[src/rtl/bcd_xs3_sequencer.sv]
// Multi-digit BCD to excess-3 converter that reuses one 4-bit code converter.
// Optional macro BCD_CHECK_EN adds invalid-nibble detection (err, 4'hF slot).

// 4-bit BCD to excess-3 digit converter (a/x = MSB, out = digit + 3).
module code_converter (
    input  logic a,
    input  logic b,
    input  logic c,
    input  logic d,
    output logic x,
    output logic y,
    output logic z,
    output logic w
);

    // Minimised sum terms; inputs 10-15 fall in the don't-care region.
    assign w = ~d;
    assign z = c ~^ d;
    assign y = b ^ (c | d);
    assign x = a | (b & (c | d));

endmodule

module bcd_xs3_sequencer #(
    parameter int DIGITS = 4,
    parameter int IDX_W  = 2
) (
    input  logic                  clk,
    input  logic                  rst,
    input  logic                  start,
    input  logic [4*DIGITS-1:0]   bcd_in,
    output logic                  busy,
    output logic                  done,
    output logic [4*DIGITS-1:0]   xs3_out,
    output logic                  err,
    output logic [IDX_W-1:0]      digit_idx
);

    localparam logic [1:0] IDLE = 2'd0;
    localparam logic [1:0] CONV = 2'd1;
    localparam logic [1:0] DONE = 2'd2;

    localparam logic [IDX_W-1:0] LAST_IDX = IDX_W'(DIGITS - 1);

    logic [1:0]          state;
    logic [4*DIGITS-1:0] operand;
    logic [3:0]          nib;
    logic [3:0]          conv;
    logic [3:0]          slot;
    logic                last;

    assign busy = (state == CONV);
    assign done = (state == DONE);
    assign last = (digit_idx == LAST_IDX);

    code_converter u_conv (
        .a (nib[3]),
        .b (nib[2]),
        .c (nib[1]),
        .d (nib[0]),
        .x (conv[3]),
        .y (conv[2]),
        .z (conv[1]),
        .w (conv[0])
    );

`ifdef BCD_CHECK_EN
    logic bad;

    // Select the active operand nibble and mark invalid digits with 4'hF.
    always_comb begin
        nib  = operand[{digit_idx, 2'b00} +: 4];
        bad  = (nib > 4'd9);
        slot = bad ? 4'hF : conv;
    end

    // Sticky error flag, cleared when a new job is accepted.
    always_ff @(posedge clk) begin
        if (rst) begin
            err <= 1'b0;
        end else if (state == IDLE && start) begin
            err <= 1'b0;
        end else if (state == CONV && bad) begin
            err <= 1'b1;
        end
    end
`else
    // Select the active operand nibble; converter output is used as-is.
    always_comb begin
        nib  = operand[{digit_idx, 2'b00} +: 4];
        slot = conv;
    end

    assign err = 1'b0;
`endif

    // Control FSM: latch operand, walk one nibble per clock, pulse done.
    always_ff @(posedge clk) begin
        if (rst) begin
            state     <= IDLE;
            operand   <= '0;
            xs3_out   <= '0;
            digit_idx <= '0;
        end else begin
            case (state)
                IDLE: begin
                    if (start) begin
                        operand   <= bcd_in;
                        xs3_out   <= '0;
                        digit_idx <= '0;
                        state     <= CONV;
                    end
                end
                CONV: begin
                    xs3_out[{digit_idx, 2'b00} +: 4] <= slot;
                    if (last) begin
                        digit_idx <= '0;
                        state     <= DONE;
                    end else begin
                        digit_idx <= digit_idx + 1'b1;
                    end
                end
                DONE: begin
                    state <= IDLE;
                end
                default: begin
                    state     <= IDLE;
                    digit_idx <= '0;
                end
            endcase
        end
    end

endmodule

[config.mk]
export PLATFORM = ihp-sg13g2
export DESIGN_NAME = bcd_xs3_sequencer
export DESIGN_NICKNAME = d
export VERILOG_FILES = /design/src/rtl/bcd_xs3_sequencer.sv
export SDC_FILE = /design/constraint.sdc
export NUM_CORES = 1
export LEC_CHECK = 0
export BUFFER_PORTS_ARGS = -buffer_cell sg13g2_buf_2
export CORE_ASPECT_RATIO = 0.7
export CORE_UTILIZATION = 25
export CTS_CLUSTER_DIAMETER = 100
export DETAILED_ROUTE_END_ITERATION = 8
export PLACE_DENSITY = 0.4
export SKIP_LAST_GASP = 1
export SLEW_MARGIN = 5
export SYNTH_ARGS = -nofsm -noshare
export SYNTH_HDL_FRONTEND = slang
export SYNTH_SLANG_ARGS = --single-unit
[constraint.sdc]
create_clock -name clk -period 1.7 [get_ports clk]
set_input_delay 0.255 -clock clk [delete_from_list [all_inputs] [get_ports clk]]
set_output_delay 0.255 -clock clk [all_outputs]
set_load 0.01 [all_outputs]
==> results.cfg, run 1 <==
[outcome]
outcome = completed

[sta]
setup_tns_ns = 0
drv_fanout = 0
max_freq_mhz = 714.8
max_slew_margin_pct = 84.06
post-route-worst-setup-slack_ns = 0.3010
rsz0062_at_grt = no
clock-skew-final_ns = 0.008417
post-route-min-period_ns = 1.399
setup_viol_count_final = 0
finalMaxSlewViolations = 0
final-hold-violation-count = 0
fin_crit_sh_pct = 82.29
worstMarginPinSlew_ns = 0.3998

[power_and_ir_drop]
pwr-share-seq_pct = 68.6
vdd_drop_max_mv = 3.144
p_sw_mw = 0.3021
power_density_mw_per_mm2 = 454.8
p_comb_share_pct = 8.4
internal_power_mw = 1.451
clkPwrFrac_pct = 23.0
swShare_pct = 17.23
leakagePower_nw = 524.1

[grt]
grt_pass1_wl_um = 10090
grt_remaining_overflow = 0
antenna_found_initial = 0
grt_pass1_vias = 1618
grt_max_degree = 9
grt_usage_pct = 4.311

[die]
core_mm2 = 0.01215
row_count = 24
ios = 40
die_width_um = 169.4
die_y_um = 129.0
die-area_mm2 = 0.02185
tap_cells = 0
initial_utilization_pct = 26.00

[critical_path]
worstPathArrival_ns = 1.52
crit_fanout = 8
cpMaxStageDelayCell = mux4_1
cp.depth = 4
rr_worst_depth = 4
crit_type = reg -> reg
reg2reg_slack_ns = 0.30
worstSetupEndpointType = register
critPathLaunchType = register
critPathMaxStageDelay_ns = 0.37
r2r_end = xs3_out[15]
path_delay_family = compound AO/OA/AOI/OAI gates
r2r-start = digit_idx[0]
cp.buffers_inverters = 0
path_cells = mux4_1, o21ai_1, a21oi_1, a21o_1
cp_data_required_time_ns = 1.82

[clock_network]
postCtsResizedCells = 0
h-tree-depth = 3
numCtsBuffers = 9
cts_max_path_buffers = 2
root_buffer = buf_4
cts_tree = built
path_clk_slew_ns = 0.05
cts_setup_buffers = 0
clk_latency_ns = 0.23
clock-sinks = 36
cts_hold_buf = 0

[finish]
final_cell_mix = nand2_1 (40), buf_2 (39), dfrbpq_1 (36), tiehi (36), a21oi_1 (28)
nets = 281
drive_gt1_share_pct = 18.94
antenna_cells = 0
final_common_cell = nand2_1
syn_to_final_growth_pct = 22.06
fillerInstances = 848

[logic_synthesis]
yosys.area.top_type = dfrbpq_1
synthesis.area_mm2 = 0.003159
postSynthAreaPerCell_um2 = 17.45
yosysWarnings = 1
ys_seq_area_share_pct = 55.83
synthCells = 181
synth-seq-cells = 36
ys_types = 26
ys_top_cells_by_area = dfrbpq_1 (56%), nand2_1 (9.2%), a21oi_1 (8.0%)
synth_top_area_share_pct = 55.83

[drt]
wl_um = 6276
vias = 1369
wl_per_cell_um = 23.77
firstDrtPassIters = 4
drc = 0
viasPerCell = 5.186
drt_iter0_markers = 62
drtAntennaViolNets = 0

[place]
dp_slack_ns = 0.2973
port_buffers = 38
routabilityCongestion = 0.4703
dp.final_hpwl_um = 4899

[worst_hold_path]
holdCritPathClass = in -> reg
whs_path_depth = 3
holdPathEnd = operand[3]
hp-start = bcd_in[3]

[run]
cap_violations = 0
## sequential cells by signal, summed over array words and instances (netlist names)
name	flops
xs3_out	16
digit_idx	2
state	2
operand	16
## kinds of logic (layout without fill, tap and decap cells)
kind of cell | after synthesis | in the layout | synth area share [%]
compound gates | 38 | 38 | 11.77
xor+xnor | 2 | 2 | 0.9190
buf+inv | 20 | 68 | 5.629
flops | 36 | 36 | 55.83
mux | 4 | 4 | 4.825
other cells | 2 | 37 | 0.4595
simple gates | 79 | 79 | 20.56
## synthesized netlist by cell type
library cell  instances
xnor2_1               1
tiehi                 1
a21o_1                1
mux4_1                4
nand3_1              12
o21ai_1               4
tielo                 1
nor2b_1               2
nor2_1                9
buf_2                 2
nand2_1              40
xor2_1                1
a221oi_1              4
or2_1                 6
and2_1                1
nor3_1                1
inv_1                 5
a22oi_1               1
buf_1                12
buf_16                1
nand3b_1              4
a21oi_1              28
nand2b_1              2
nor2b_2               1
or3_1                 1
dfrbpq_1             36
## area by class of cell
class | count | area (µm²) | area share [%]
flip-flops and latches | 36 | 1764 | 45.74
clock buffers | 9 | 130.6 | 3.388
repair buffers | 50 | 440.9 | 11.44
tie cells | 37 | 268.5 | 6.965
multi-input cells | 123 | 1203 | 31.20
inverters | 5 | 27.22 | 0.7059
clock inverters | 4 | 21.77 | 0.5647
## worst register-to-register path, stage delays in order (launching register included)
cell      delay [ns]
dfrbpq_1        0.28
mux4_1          0.37
o21ai_1         0.37
a21oi_1         0.15
a21o_1          0.13
## how the worst max path moves through the flow
stage | startpoint | to | slack [ns]
4_1_cts | digit_idx[0] | xs3_out[15] | 0.29
3_5_place_dp | digit_idx[0] | xs3_out[15] | 0.30
2_1_floorplan | digit_idx[0] | xs3_out[15] | 0.59
5_1_grt | digit_idx[0] | xs3_out[15] | 0.15
6_report | digit_idx[0] | xs3_out[15] | 0.30
3_3_place_gp | digit_idx[0] | xs3_out[15] | 0.36
## power by group through the flow
stage / Clock (mW) / Sequential (mW) / Combinational [mW]
finish: 0.404 / 1.20 / 0.147
global route: 0.462 / 1.20 / 0.169
CTS: 0.427 / 1.20 / 0.150
detailed placement: 0 / 1.22 / 0.149
global placement: 0 / 1.22 / 0.150
floorplan: 0 / 1.21 / 0.101
## routing by layer
layer / vias to the layer above / wire length (µm) / share of wire, % / GRT usage [%]
Metal1: 768 / - / - / -
Metal2: 594 / 2929 / 47 / 9.180
Metal3: 7 / 3319 / 53 / 8.134
Metal4: 0 / 27 / 0.43 / 0
Metal5: - / 0 / 0 / 0
## stage by stage
stage	cell area, µm²	std cells	utilization [%]	hold slack (ns)	power (mW)
3_5_place_dp	3703	251	30.48	0.2769	1.366
6_report	3856	264	31.74	0.1939	1.754
3_3_place_gp	3703	251	30.48	0.2839	1.368
4_1_cts	3856	264	31.74	0.1781	1.779
2_1_floorplan	3413	216	-	0.2772	1.314
5_1_grt	3856	264	31.74	0.1729	1.835
Note: power is estimated with default switching activity, not from simulation.
==> inputs of run 2 (changes only) <==
==> constraint.sdc (replaced) <==
create_clock -name clk -period 1.42 [get_ports clk]
set_input_delay 0.213 -clock clk [delete_from_list [all_inputs] [get_ports clk]]
set_output_delay 0.213 -clock clk [all_outputs]
set_load 0.01 [all_outputs]
==> results.cfg, run 2 (synthesis results as in run 1) <==
[sta]
max_slew_margin_pct = 85.46
fin_crit_sh_pct = 86.22
clock-skew-final_ns = 0.003835
final-hold-violation-count = 0
max_freq_mhz = 816.8
worstMarginPinSlew_ns = 0.3645
post-route-min-period_ns = 1.224
setup_tns_ns = 0
post-route-worst-setup-slack_ns = 0.1957
rsz0062_at_grt = no
drv_fanout = 0
setup_viol_count_final = 0
finalMaxSlewViolations = 0

[grt]
antenna_found_initial = 0
grt_remaining_overflow = 0
grt_pass1_vias = 1550
grt_usage_pct = 4.219
grt_max_degree = 9
grt_pass1_wl_um = 9655

[drt]
firstDrtPassIters = 4
drc = 0
wl_per_cell_um = 23.15
vias = 1404
drtAntennaViolNets = 0
viasPerCell = 5.162
wl_um = 6298
drt_iter0_markers = 42

[clock_network]
postCtsResizedCells = 0
numCtsBuffers = 9
cts_tree = built
cts_max_path_buffers = 2
clk_latency_ns = 0.23
h-tree-depth = 3
cts_setup_buffers = 0
root_buffer = buf_4
cts_hold_buf = 0
path_clk_slew_ns = 0.04
clock-sinks = 36

[critical_path]
cpMaxStageDelayCell = mux4_1
worstPathArrival_ns = 1.33
worstSetupEndpointType = register
crit_type = reg -> reg
crit_fanout = 6
path_cells = mux4_1, buf_1, xor2_1, or2_1, a21oi_1
critPathLaunchType = register
cp_data_required_time_ns = 1.53
critPathMaxStageDelay_ns = 0.28

[finish]
final_area_mm2 = 0.003921
nets = 289
multi_input_area_mm2 = 0.001203
antenna_cells = 0
fillerInstances = 838
final_cell_mix = nand2_1 (40), buf_2 (38), dfrbpq_1 (36), tiehi (36), a21oi_1 (28)
final_common_cell = nand2_1
drive_gt1_share_pct = 18.01
syn_to_final_growth_pct = 24.12
reg.largest.list = operand (16), xs3_out (16)
regArea_mm2 = 0.001764

[die]
die-area_mm2 = 0.02185
die_y_um = 129.0
die_width_um = 169.4
initial_utilization_pct = 26.00
tap_cells = 0
row_count = 24
ios = 40
core_mm2 = 0.01215

[power_and_ir_drop]
leakagePower_nw = 521.3
vdd_drop_max_mv = 4.545
power_density_mw_per_mm2 = 536.6

[place]
routabilityCongestion = 0.4707
dp_slack_ns = 0.1821
port_buffers = 38
placed_area_mm2 = 0.003769
dp.final_hpwl_um = 4958

[run]
cap_violations = 0

[worst_hold_path]
holdCritPathClass = in -> reg

[outcome]
outcome = completed
-- run 2: cell count changes in the layout (fill, tap and decap cells not counted) --
cell	delta
buf_1	+9
buf_8	+1
buf_2	-1
buf_4	-1
-- run 2: stage by stage --
step | instances | total power [mW] | hold WS, ns | util [%]
after floorplan | 216 | 1.573 | 0.2772 | -
after global placement | 259 | 1.644 | 0.2788 | 31.02
after detailed placement | 259 | 1.641 | 0.2771 | 31.02
after CTS | 272 | 2.131 | 0.1396 | 32.27
after global routing | 272 | 2.200 | 0.1276 | 32.27
final | 272 | 2.104 | 0.1532 | 32.27
-- run 2: final cells by class --
type	count	area share, %
clock inverter	4	0.5553
inverter	5	0.6941
multi-input combinational	123	30.68
sequential	36	44.98
clock buffer	9	3.332
tie	37	6.849
timing repair buffer	58	12.91
-- run 2: worst paths after layout --
path                      end  slack (ns)    startpoint  cells past startpoint
hold / removal     operand[5]        0.15     bcd_in[5]                      3
hold reg to reg   xs3_out[12]        0.29   xs3_out[12]                      2
setup / recovery   xs3_out[1]        0.20  digit_idx[0]                      5
setup reg to reg   xs3_out[1]        0.20  digit_idx[0]                      5
-- run 2: worst max-delay path: cells and delay by family (launching register included) --
family	cells	cell delay, ns
buf+inv	1	0.15
mux	1	0.28
compound gates	1	0.06
flops	1	0.27
simple gates	1	0.13
xor+xnor	1	0.21
-- run 2: where the power goes --
group	total [mW]	switching, mW	internal (mW)
clock network	0.482	0.241	0.240
logic	0.182	0.102	0.0798
registers	1.44	0.0178	1.42
total	2.10	0.361	1.74
-- run 2: routing by layer --
| metal | GRT usage (%) | share of wire, % | routed length [µm] | vias to the layer above |
|---|---|---|---|---|
| Metal1 | - | - | - | 782 |
| Metal2 | 8.288 | 47 | 2946 | 620 |
| Metal3 | 8.469 | 53 | 3345 | 2 |
| Metal4 | 0 | 0.095 | 6 | 0 |
| Metal5 | 0 | 0 | 0 | - |
==> inputs of run 3 (changes only) <==
--- a/config.mk
+++ b/config.mk
@@ -5,7 +5,7 @@
 export SDC_FILE = /design/constraint.sdc
 export NUM_CORES = 1
 export LEC_CHECK = 0
-export BUFFER_PORTS_ARGS = -buffer_cell sg13g2_buf_2
+export BUFFER_PORTS_ARGS = -buffer_cell sg13g2_buf_4
 export CORE_ASPECT_RATIO = 0.7
 export CORE_UTILIZATION = 25
 export CTS_CLUSTER_DIAMETER = 100
==> results.cfg, run 3 (synthesis results as in run 1) <==
[critical_path]
crit_fanout = 8
cp_data_required_time_ns = 1.53
worstSetupEndpointType = register
reg2reg_slack_ns = 0.13
crit_type = reg -> reg
critPathLaunchType = register
worstPathArrival_ns = 1.39

[grt]
grt_max_degree = 9
metal3_usage_pct = 8.293
metal4_usage_pct = 0
use_metal2_pct = 9.071
grt_pass1_wl_um = 10060
grt_pass1_vias = 1580
antenna_found_initial = 0
grt_usage_pct = 4.334
busiest_layer = Metal2
grt_remaining_overflow = 0

[clock_network]
numCtsBuffers = 9
h-tree-depth = 3
cts_tree = built
cts_hold_buf = 0
postCtsResizedCells = 0
cts_setup_buffers = 0
root_buffer = buf_4
clock-sinks = 36
clk_latency_ns = 0.22
path_clk_slew_ns = 0.04
cts_max_path_buffers = 2

[worst_hold_path]
holdCritPathClass = in -> reg

[drt]
vias = 1383
wl_per_cell_um = 23.54
drc = 0
firstDrtPassIters = 3
wl_um = 6332
drtAntennaViolNets = 0
drt_iter0_markers = 64
viasPerCell = 5.141

[place]
port_buffers = 38
dp.final_hpwl_um = 5000
routabilityCongestion = 0.4688

[sta]
setup_viol_count_final = 0
fin_hold_ws_ns = 0.1518
rsz0062_at_grt = no
post-route-min-period_ns = 1.285
fin_crit_sh_pct = 90.52
setup_tns_ns = 0
max_freq_mhz = 778.0
finalMaxSlewViolations = 0
worstMarginPinSlew_ns = 0.3311
drv_fanout = 0
final-hold-violation-count = 0
clock-skew-final_ns = 0.004837
max_slew_margin_pct = 86.79

[finish]
final_cell_mix = buf_4 (48), nand2_1 (40), dfrbpq_1 (36), tiehi (36), a21oi_1 (28)
final_common_cell = buf_4
fin_util_pct = 33.86
syn_to_final_growth_pct = 30.21
nets = 286
reg.largest.list = operand (16), xs3_out (16)
antenna_cells = 0
drive_gt1_share_pct = 18.59

[run]
cap_violations = 0

[die]
ios = 40
initial_utilization_pct = 26.00
row_count = 24
die-area_mm2 = 0.02185
die_y_um = 129.0
core_mm2 = 0.01215
die_width_um = 169.4
tap_cells = 0

[outcome]
outcome = completed

[power_and_ir_drop]
vdd_drop_max_mv = 3.393
leakagePower_nw = 518.9
power_density_mw_per_mm2 = 514.5
-- run 3: critical path, stage by stage, from the launching register on --
cell and delay (ns):
dfrbpq_1 0.27, mux4_1 0.37, o21ai_1 0.11, buf_1 0.20
a21oi_1 0.11, a21o_1 0.12
-- run 3: path summary, 6_finish.rpt --
kind / start / cells past startpoint / endpoint
worst max register to register: digit_idx[0] / 5 / xs3_out[15]
worst max-delay path: digit_idx[0] / 5 / xs3_out[15]
worst min register to register: xs3_out[14] / 2 / xs3_out[14]
worst min-delay path: rst / 2 / xs3_out[5]
-- run 3: area by class of cell --
type | instances | area (µm²)
repair buffers | 55 | 698.5
flip-flops and latches | 36 | 1764
multi-input cells | 123 | 1203
clock inverters | 4 | 21.77
tie cells | 37 | 268.5
inverters | 5 | 27.22
clock buffers | 9 | 130.6
fillers | 809 | 8036
-- run 3: power by group --
part | switching [mW] | internal (mW)
clock | 0.235 | 0.240
sequential | 0.0183 | 1.42
combinational | 0.103 | 0.0972
total | 0.356 | 1.76
-- run 3: per-layer routing --
| metal | vias up | part of all wire, % | routed length [µm] |
|---|---|---|---|
| Metal1 | 780 | - | - |
| Metal2 | 601 | 48 | 3012 |
| Metal3 | 2 | 52 | 3316 |
| Metal4 | 0 | 0.047 | 3 |
| Metal5 | - | 0 | 0 |
-- run 3: per-stage QoR --
stage          cells  instance area, µm²  power (mW)  setup slack (ns)
6_report         269                4113       2.116            0.1346
5_1_grt          269                4113       2.216           0.05096
4_1_cts          269                4113       2.146            0.1358
3_5_place_dp     256                3961       1.660            0.1464
3_3_place_gp     256                3961       1.662            0.1907
2_1_floorplan    216                3413       1.573            0.3085
